--- src/rtl/max3_stream_tracker_if.sv ---
// Valid/ready sample input and result output bundle for max3_stream_tracker.
interface max3_stream_tracker_if #(
    parameter int unsigned WIDTH = 8,
    parameter int unsigned IDXW  = 2
);
    logic             in_valid;
    logic             in_ready;
    logic [WIDTH-1:0] in_data;
    logic             out_valid;
    logic             out_ready;
    logic [WIDTH-1:0] out_max;
    logic [IDXW-1:0]  out_idx;
    logic [7:0]       out_frames;

    modport master (
        output in_valid, in_data, out_ready,
        input  in_ready, out_valid, out_max, out_idx, out_frames
    );

    modport slave (
        input  in_valid, in_data, out_ready,
        output in_ready, out_valid, out_max, out_idx, out_frames
    );
endinterface

--- src/rtl/max3_stream_tracker.sv ---
// Streaming per-frame maximum finder: LEN samples in, max / first index / frame count out.
module max3_stream_tracker #(
    parameter int unsigned WIDTH = 8,
    parameter int unsigned LEN   = 3,
    parameter int unsigned IDXW  = 2
) (
    input logic                   clk,
    input logic                   rst_n,
    max3_stream_tracker_if.slave  bus
);
    localparam logic [IDXW-1:0] LastIdx = IDXW'(LEN - 1);

    typedef enum logic [0:0] {StAccum, StHold} state_e;

    state_e           state_q, state_d;
    logic [IDXW-1:0]  cnt_q, cnt_d;
    logic [WIDTH-1:0] run_max_q, run_max_d;
    logic [IDXW-1:0]  run_idx_q, run_idx_d;
    logic             in_ready_q, in_ready_d;
    logic             out_valid_q, out_valid_d;
    logic [WIDTH-1:0] out_max_q, out_max_d;
    logic [IDXW-1:0]  out_idx_q, out_idx_d;
    logic [7:0]       out_frames_q, out_frames_d;

    logic             in_fire;
    logic [WIDTH-1:0] cand_max;
    logic [IDXW-1:0]  cand_idx;

    assign in_fire = bus.in_valid && in_ready_q;

    // Running max including the current sample; strict compare keeps the earliest tie.
    always_comb begin
        cand_max = run_max_q;
        cand_idx = run_idx_q;
        if (cnt_q == '0) begin
            cand_max = bus.in_data;
            cand_idx = '0;
        end else if (bus.in_data > run_max_q) begin
            cand_max = bus.in_data;
            cand_idx = cnt_q;
        end
    end

    always_comb begin
        state_d      = state_q;
        cnt_d        = cnt_q;
        run_max_d    = run_max_q;
        run_idx_d    = run_idx_q;
        in_ready_d   = in_ready_q;
        out_valid_d  = out_valid_q;
        out_max_d    = out_max_q;
        out_idx_d    = out_idx_q;
        out_frames_d = out_frames_q;
        unique case (state_q)
            StAccum: begin
                // Also raises in_ready on the first edge after reset release.
                in_ready_d = 1'b1;
                if (in_fire) begin
                    run_max_d = cand_max;
                    run_idx_d = cand_idx;
                    if (cnt_q == LastIdx) begin
                        cnt_d        = '0;
                        out_max_d    = cand_max;
                        out_idx_d    = cand_idx;
                        out_valid_d  = 1'b1;
                        in_ready_d   = 1'b0;
                        out_frames_d = out_frames_q + 8'd1;
                        state_d      = StHold;
                    end else begin
                        cnt_d = cnt_q + 1'b1;
                    end
                end
            end
            StHold: begin
                if (bus.out_ready) begin
                    out_valid_d = 1'b0;
                    in_ready_d  = 1'b1;
                    state_d     = StAccum;
                end
            end
            default: state_d = StAccum;
        endcase
    end

    always_ff @(posedge clk or negedge rst_n) begin
        if (!rst_n) begin
            state_q      <= StAccum;
            cnt_q        <= '0;
            run_max_q    <= '0;
            run_idx_q    <= '0;
            in_ready_q   <= 1'b0;
            out_valid_q  <= 1'b0;
            out_max_q    <= '0;
            out_idx_q    <= '0;
            out_frames_q <= '0;
        end else begin
            state_q      <= state_d;
            cnt_q        <= cnt_d;
            run_max_q    <= run_max_d;
            run_idx_q    <= run_idx_d;
            in_ready_q   <= in_ready_d;
            out_valid_q  <= out_valid_d;
            out_max_q    <= out_max_d;
            out_idx_q    <= out_idx_d;
            out_frames_q <= out_frames_d;
        end
    end

    assign bus.in_ready   = in_ready_q;
    assign bus.out_valid  = out_valid_q;
    assign bus.out_max    = out_max_q;
    assign bus.out_idx    = out_idx_q;
    assign bus.out_frames = out_frames_q;
endmodule
--- src/flat_wrapper.sv ---
// flat-port wrapper written by rule: the top's interface ports become plain ports
module max3_stream_tracker_flat 
#(
    parameter int unsigned WIDTH = 8,
    parameter int unsigned LEN   = 3,
    parameter int unsigned IDXW  = 2
)
  (clk, rst_n, bus_in_valid, bus_in_data, bus_out_ready, bus_in_ready, bus_out_valid, bus_out_max, bus_out_idx, bus_out_frames);
  max3_stream_tracker_if #(.WIDTH(WIDTH), .IDXW(IDXW)) bus_i ();
  input logic clk;
  input logic rst_n;
  input wire logic [$bits(bus_i.in_valid)-1:0] bus_in_valid;
  input wire logic [$bits(bus_i.in_data)-1:0] bus_in_data;
  input wire logic [$bits(bus_i.out_ready)-1:0] bus_out_ready;
  output wire logic [$bits(bus_i.in_ready)-1:0] bus_in_ready;
  output wire logic [$bits(bus_i.out_valid)-1:0] bus_out_valid;
  output wire logic [$bits(bus_i.out_max)-1:0] bus_out_max;
  output wire logic [$bits(bus_i.out_idx)-1:0] bus_out_idx;
  output wire logic [$bits(bus_i.out_frames)-1:0] bus_out_frames;
  assign bus_i.in_valid = bus_in_valid;
  assign bus_i.in_data = bus_in_data;
  assign bus_i.out_ready = bus_out_ready;
  assign bus_in_ready = bus_i.in_ready;
  assign bus_out_valid = bus_i.out_valid;
  assign bus_out_max = bus_i.out_max;
  assign bus_out_idx = bus_i.out_idx;
  assign bus_out_frames = bus_i.out_frames;
  max3_stream_tracker #(.WIDTH(WIDTH), .LEN(LEN), .IDXW(IDXW)) u_core (.clk(clk), .rst_n(rst_n), .bus(bus_i));
endmodule
--- config.mk ---
export PLATFORM = ihp-sg13g2
export DESIGN_NAME = max3_stream_tracker_flat
export DESIGN_NICKNAME = d
export VERILOG_FILES = /design/src/rtl/max3_stream_tracker_if.sv /design/src/rtl/max3_stream_tracker.sv /design/src/flat_wrapper.sv
export SDC_FILE = /design/constraint.sdc
export NUM_CORES = 1
export LEC_CHECK = 0
export ABC_AREA = 1
export BUFFER_PORTS_ARGS = -buffer_cell sg13g2_buf_1
export CORE_UTILIZATION = 36
export DETAILED_ROUTE_END_ITERATION = 16
export GPL_TIMING_DRIVEN = 0
export SYNTH_ARGS = -nofsm -noshare
export SYNTH_HDL_FRONTEND = slang
export SYNTH_SLANG_ARGS = --single-unit
--- constraint.sdc ---
create_clock -name clk -period 2.2 [get_ports clk]
set_input_delay 0.11 -clock clk [delete_from_list [all_inputs] [get_ports clk]]
set_output_delay 0.11 -clock clk [all_outputs]
set_load 0.03 [all_outputs]
## Yosys cells after proc, flatten, opt, wreduce, memory -nomap -nowiden

Index checks and enable logic that the tools add are counted.

- Register bits: 33
- Bits in latches: 0
- Memory bits (writable): 0
- Bits in read-only memories: 0
- Input port bits: 12
- Logic and storage cells: 39
- Memories kept: 0

- Add/sub/neg operators: 2
- $mul: 0
- Divide/modulo/power cells: 0
- Magnitude comparators: 1
- Equality and inequality tests: 4
- Shifts and indexed selects: 0
- Multiplexer cells: 17
- Bitwise logic cells: 1
- Reduce and logical (&&, ||, !) cells: 5

Operators by type and width:

| operator | count |
|---|---|
| $mux W8 | 2 |
| $mux W1 | 9 |
| $add A8 B1 Y8 const B | 1 |
| $gt A8 B8 Y1 | 1 |
| $mux W2 | 3 |
| $pmux W1 S2 | 3 |
| $reduce_and A3 Y1 | 2 |
| $ne A2 B1 Y1 const B | 2 |
| $add A2 B1 Y2 const B | 1 |
| $eq A2 B2 Y1 const B | 1 |
| $logic_not A2 Y1 | 1 |
| $ne A2 B2 Y1 const B | 1 |
| $reduce_and A2 Y1 | 1 |
| $logic_and A1 B1 Y1 | 1 |
| $not A1 Y1 | 1 |

## Depth between registers and ports, before layout

Gate-level depths: netlist of the first run.

- Depth after elaboration: 4
- Mapped depth: 14

## Worst setup path before layout of the first run

OpenSTA, ideal clock, no wires.

- Kind: register to register
- From: register u_core.in_ready_q, in the netlist u_core.bus.in_ready
- To: register u_core.out_frames_q[7], in the netlist u_core.bus.out_frames[7]
- Library setup time: 0.126 ns
- Arrival: 1.277 ns
- Required time: 2.074 ns
- Slack: 0.797 ns
- Cell stages (with the launch flop): 8
- Path buffers: 0
- Period minus slack after synthesis: 1.403 ns
- Cell sequence: dfrbpq_1 -> nand3_1 -> nor3_2 -> nand3_1 -> nor3_2 -> nand3_1 -> nor2b_1 -> xor2_1

- Word-level cells in the longest chain between the ends: 2

RTL lines:

| what | RTL line | source |
|---|---|---|
| start, declared | max3_stream_tracker.sv:19 | `logic in_ready_q, in_ready_d;` |
| start signal, assigned | max3_stream_tracker.sv:101 | `in_ready_q <= in_ready_d;` |
| $logic_and A1 B1 Y1 | max3_stream_tracker.sv:29 | `assign in_fire = bus.in_valid && in_ready_q;` |
| $reduce_and A3 Y1 (no line) | -- |  |
| end signal, assigned | max3_stream_tracker.sv:105 | `out_frames_q <= out_frames_d;` |
| end, declared | max3_stream_tracker.sv:23 | `logic [7:0] out_frames_q, out_frames_d;` |

Every way passes these cells.
A chain may end at the register's enable or synchronous reset.

## Worst setup path after layout of the first run

- From: register u_core.state_q
- To: register u_core.out_frames_q[7], in the netlist u_core.bus.out_frames[7]

- Word-level cells in the longest chain between the ends: 2

RTL lines:

| what | RTL line | source |
|---|---|---|
| start, declared | max3_stream_tracker.sv:15 | `state_e state_q, state_d;` |
| start signal, assigned | max3_stream_tracker.sv:87 | `state_q <= StAccum;` |
| start signal, assigned | max3_stream_tracker.sv:97 | `state_q <= state_d;` |
| $not A1 Y1 (no line) | -- |  |
| $reduce_and A3 Y1 (no line) | -- |  |

Every way passes these cells.

==> results.ini, run 1 <==
[critical_path]
max_stage_delay_ns = 0.25
path_cells = inv_1, nand3_1, nor3_2, nand3_1, nor3_2, nand3_1, nor2b_1, xor2_1
cp_max_fo = 7
crit_top_cell = nand3_1
worst_setup_path_start_kind = flop
cp-end-kind = flop
cp.required_ns = 2.30
crit_type = flop to flop
cpMaxStageDelayCell = nor3_2
cp.arrival_ns = 1.71

[placement]
hpwl_um = 4150
gp_congestion = 0.464
placed_cell_area_um2 = 3240
dp_cells = 243
io_buffers = 31

[cells_and_area]
final_nets = 266
syn_to_final_growth_pct = 16.4
final_util_pct = 43.7
fin_area_um2 = 3410
fill_cells = 503
instances_no_fill = 259
post_route_cells_drive_above_1_share_pct = 4.25
diodes = 0
final_common_cell = nand2_1
final_cell_mix = nand2_1, buf_1, inv_1, dfrbpq_1, nand3_1

[timing]
worstMarginPinSlew_ns = 0.256
finalHoldViolations = 0
finalSetupViolations = 0
rsz0062_at_grt = false
min_period_over_period_pct = 73.0
fin_crit_ns = 1.61
max_freq_mhz = 622
drv_fanout = 0
setup-tns-final_ns = 0
skew_ns = 0.00618
slew_violations = 0
relSlewSlack_pct = 89.8

[grt]
grt_max_degree = 9
grt_pass1_wl_um = 8690
grt_usage_pct = 5.11
grt_pass1_vias = 1457
overflow = 0
antenna_found_initial = 0

[route]
routed_via_density = 5.31
drc = 0
drtIter0Drc = 79
num_vias = 1374
wirelength_um = 5250
wire_per_inst_um = 20.3
detail-route-antenna-nets = 0
drt_first_pass_iters = 4

[floorplanning]
coreArea_um2 = 7800
dieArea_um2 = 15700
start_util_pct = 37.5
std_cell_rows = 23
num_tap_cells = 0
die_w_um = 125
num_io_pins = 32
die_h_um = 125

[yosys]
ys_warn_count = 1
synth_fp_nets = 212
ys_seq_elements = 33
synth_cell_type_count = 16
synth_area_um2 = 2930
ys_seq_area_share_pct = 55.2
postSynthCellCount = 200
avgSynthCellArea_um2 = 14.7

[cts]
cts_buffers = 9
cts_tree = done
clk_pin_slew_ns = 0.04
cts-resized-gates = 0
htree_levels = 3
cts_root_buf = buf_4
postCtsSetupBuffers = 0
cts.sinks = 33
clk_latency_ns = 0.22
holdBufCountCts = 0
clockBufferDepth = 2

[run_status]
outcome = completed

[pwr]
leakagePower_nw = 283
ir_drop_v = 0.00550
power.density_nw_per_um2 = 677

[hold_path]
hold_path.class = input pin to flop

[run]
maxCapViolCount = 0

==> cell usage after synthesis <==
cell / count / share of area, %
a21oi_1: 10 / 3.1
nor2_1: 18 / 4.5
dfrbpq_1: 33 / 55
nand2b_1: 1 / 0.31
inv_1: 28 / 5.2
o21ai_1: 7 / 2.2
nor3_2: 2 / 1.1
xnor2_1: 2 / 0.99
xor2_1: 3 / 1.5
nor4_1: 1 / 0.37
a22oi_1: 2 / 0.74
nand2_1: 60 / 15
nand3_1: 25 / 7.7
and2_1: 1 / 0.31
buf_1: 3 / 0.74
nor2b_1: 4 / 1.2
==> cells by family (layout without fill, tap and decap cells) <==
group	count (synthesis)	count (layout)	share of synthesized area [%]
flops	33	33	55.2
xor+xnor	5	5	2.48
simple gates	112	112	30.4
compound gates	19	19	6.00
buf+inv	31	90	5.94
==> worst max-delay path: cells and delay by family (launching register included) <==
kind / cells / cell delay (ns)
simple gates: 6 / 1.16
flops: 1 / 0.19
xor+xnor: 1 / 0.11
buf+inv: 1 / 0.04
==> layer usage <==
layer   wire (um)  global-route usage [%]
Metal4         46                       0
Metal3       2370                    8.17
Metal5          0                       0
Metal2       2830                    12.8
==> cell type report <==
cell class	instances	area [um^2]	area share [%]
Buffer	3	21.8	0.638
Clock buffer	9	131	3.83
Clock inverter	7	38.1	1.12
Inverter	28	152	4.47
Multi-Input combinational cell	136	1140	33.4
Sequential cell	33	1620	47.4
Timing Repair Buffer	43	312	9.15
==> sequential cells by signal (all words and copies together), names as in the netlist <==
signal                 count
u_core.bus.out_max         8
u_core.bus.out_frames      8
u_core.state_q             1
u_core.cnt_q               2
u_core.bus.in_ready        1
u_core.run_max_q           8
u_core.run_idx_q           2
u_core.bus.out_valid       1
u_core.bus.out_idx         2
==> power by group <==
group | internal, mW | switching, mW | total [mW]
combinational | 0.239 | 0.504 | 0.742
clock | 0.159 | 0.154 | 0.313
sequential | 1.16 | 0.0961 | 1.25
==> through the flow <==
stage | hold slack (ns) | total power [mW] | setup slack, ns
global route | 0.0129 | 2.48 | 0.366
global placement | 0.264 | 1.98 | 0.666
detailed placement | 0.266 | 2.01 | 0.591
finish | 0.0357 | 2.31 | 0.593
floorplan | 0.189 | 1.78 | 0.797
CTS | 0.0264 | 2.33 | 0.569
==> path summary, 6_finish.rpt <==
check,start,end,slack (ns),cells after the start
setup / recovery,u_core.state_q,u_core.bus.out_frames[7],0.59,8
hold / removal,bus_out_ready,u_core.bus.out_valid,0.04,2
setup reg to reg,u_core.state_q,u_core.bus.out_frames[7],0.59,8
hold reg to reg,u_core.bus.out_frames[7],u_core.bus.out_frames[7],0.27,1
max in group asynchronous,rst_n,u_core.bus.out_max[0],1.67,3
min in group asynchronous,rst_n,u_core.run_max_q[6],0.20,2
Note: power is estimated with default switching activity, not from simulation.
==> run 2: changes to the inputs <==
==> constraint.sdc (replaced) <==
create_clock -name clk -period 1.29 [get_ports clk]
set_input_delay 0.0645 -clock clk [delete_from_list [all_inputs] [get_ports clk]]
set_output_delay 0.0645 -clock clk [all_outputs]
set_load 0.03 [all_outputs]
==> run 2 against run 1 <==
Count of clock-buffer cells in the layout stayed put. Non-clock buffer count is 10 higher. Sequential share of layout area is 2.3 points lower. Utilization is 2.5 points higher. Final cell count is 3.9% higher. Sequential power is 72% higher. Clock power is 69% higher. Hold slack better by 0.066 ns. Setup slack worse by 0.54 ns.
==> results.ini, run 2 (synthesized netlist as in run 1, its figures left out) <==
[cts]
htree_levels = 3  ; unchanged
cts_root_buf = buf_4
cts.sinks = 33  ; unchanged
cts_buffers = 9  ; unchanged
clk_pin_slew_ns = 0.04  ; about the same
clockBufferDepth = 2  ; unchanged
clk_latency_ns = 0.22  ; about the same
cts_tree = done

[floorplanning]
num_tap_cells = 0  ; unchanged
die_w_um = 125  ; unchanged
std_cell_rows = 23  ; unchanged
dieArea_um2 = 15700  ; unchanged
die_h_um = 125  ; unchanged
coreArea_um2 = 7800  ; unchanged
num_io_pins = 32  ; unchanged
start_util_pct = 37.5  ; unchanged

[grt]
antenna_found_initial = 0  ; unchanged
grt_pass1_wl_um = 8720  ; +0.33%
grt_usage_pct = 5.22  ; +0.12 points
grt_max_degree = 9  ; unchanged
overflow = 0  ; unchanged
grt_pass1_vias = 1455  ; -0.14%

[critical_path]
cp.arrival_ns = 1.34  ; -0.37 ns
crit_buf_inv = 2  ; +1
max_stage_delay_ns = 0.20  ; -0.05 ns
crit_top_cell = nand3_1
critPathTopFamily = simple AND/OR/NAND/NOR gates
cp-end-kind = flop
worst_setup_path_start_kind = flop
path_cells = inv_2, nand3_1, buf_4, nor3_2, nand3_1, nor3_2, nand3_1, nor2b_1, xor2_1
crit_type = flop to flop
cp.required_ns = 1.39  ; -0.91 ns
cp_max_fo = 4  ; -3
cpMaxStageDelayCell = dfrbpq_2

[cells_and_area]
syn_to_final_growth_pct = 23.1
seqCellArea_um2 = 1630  ; +0.56%
fill_cells = 484  ; -3.8%
post_route_cells_drive_above_1_share_pct = 12.6  ; +8.4 points
final_nets = 276  ; +3.8%
multiInputGateArea_um2 = 1170  ; +2.9%
diodes = 0  ; unchanged
final_cell_mix = nand2_1, buf_1, inv_1, dfrbpq_1, nand3_1
final_common_cell = nand2_1

[timing]
drv_fanout = 0  ; unchanged
skew_ns = 0.00539  ; -0.000788 ns
fin_ws_ns = 0.0487  ; -0.544 ns
worstMarginPinSlew_ns = 0.231  ; -0.0250 ns
finalHoldViolations = 0  ; unchanged
slew_violations = 0  ; unchanged
finalSetupViolations = 0  ; unchanged
fin_crit_ns = 1.24  ; -0.366 ns
relSlewSlack_pct = 90.8  ; +1.0 points
rsz0062_at_grt = true
max_freq_mhz = 806  ; +29%
min_period_over_period_pct = 96.2  ; +23 points

[placement]
gp_congestion = 0.462  ; -0.34%
io_buffers = 31  ; unchanged
hpwl_um = 4010  ; -3.2%
dp_worst_setup_slack_ns = -0.303  ; -0.894 ns

[route]
drt_first_pass_iters = 4  ; unchanged
wl_metal2_um = 3030  ; +6.8%
wl_metal4_um = 177  ; +280%
wl_metal3_um = 2470  ; +4.3%
routed_via_density = 5.29  ; -0.35%
wire_per_inst_um = 21.2  ; +4.4%
drtIter0Drc = 61  ; -23%
detail-route-antenna-nets = 0  ; unchanged
wirelength_um = 5700  ; +8.5%
drc = 0  ; unchanged
num_vias = 1422  ; +3.5%

[run]
maxCapViolCount = 0  ; unchanged

[run_status]
outcome = completed

[pwr]
power.density_nw_per_um2 = 1150  ; +70%
ir_drop_v = 0.0109  ; +99%
power.total_mw = 4.16  ; +80%
leakagePower_nw = 277  ; -2.3%

[hold_path]
hold_path.class = input pin to flop

## run 2: cell count changes in the layout (fill, tap and decap cells not counted), sizes merged
cell / before / now
dlygate4sd3: 0 / 1
buf: 55 / 64
## run 2: repair_timing
item	4_1_cts	5_1_grt
endpoints found under the hold margin	1	0
gates resized for setup	6	19
setup endpoints to repair	21	24
pin swaps	5	7
hold buffers	1	0
setup buffers	4	6
## run 2: cell type report
cell class / count / share of cell area (%)
plain buffers: 3 / 1.06
clock buffers: 9 / 3.62
clock inverters: 7 / 1.06
inverters: 28 / 4.43
multi-input cells: 136 / 32.5
flip-flops and latches: 33 / 45.1
repair buffers: 53 / 12.3
## run 2: layer usage
layer   vias to the layer above  share of wire [%]  global-route usage [%]
Metal1                      793                  -                       -
Metal2                      605                 53                    12.5
Metal3                       22                 43                    8.65
Metal4                        2                3.1                   0.244
Metal5                        -               0.35                       0
## run 2: path summary, 6_finish.rpt
check                      slack, ns  cells past startpoint                       end                     start
setup / recovery                0.05                      9  u_core.bus.out_frames[7]            u_core.state_q
hold / removal                  0.10                      3       u_core.run_max_q[7]            bus_in_data[7]
setup reg to reg                0.05                      9  u_core.bus.out_frames[7]            u_core.state_q
hold reg to reg                 0.27                      1  u_core.bus.out_frames[7]  u_core.bus.out_frames[7]
max in group asynchronous       0.55                      4  u_core.bus.out_frames[2]                     rst_n
min in group asynchronous       0.19                      2            u_core.state_q                     rst_n
## run 2: worst min-delay path, cell delays in order
cell     delay (ns)
buf_1          0.08
a21oi_1        0.08
a21oi_1        0.07
## run 2: stage by stage
stage	cell area (um^2)	std cells	utilization (%)	hold WS, ns	TNS, ns
2_1_floorplan	2930	200	-	0.144	-0.113
3_3_place_gp	3160	231	40.5	0.220	-0.770
3_5_place_dp	3240	242	41.5	0.222	-1.74
4_1_cts	3470	263	44.4	0.0792	0
5_1_grt	3610	269	46.2	0.0951	-0.327
6_report	3610	269	46.2	0.101	0
## run 2: power breakdown
part / internal [mW] / total, mW / switching (mW)
Sequential: 1.98 / 2.15 / 0.170
Clock: 0.271 / 0.528 / 0.256
Combinational: 0.558 / 1.48 / 0.920
Total: 2.81 / 4.16 / 1.35
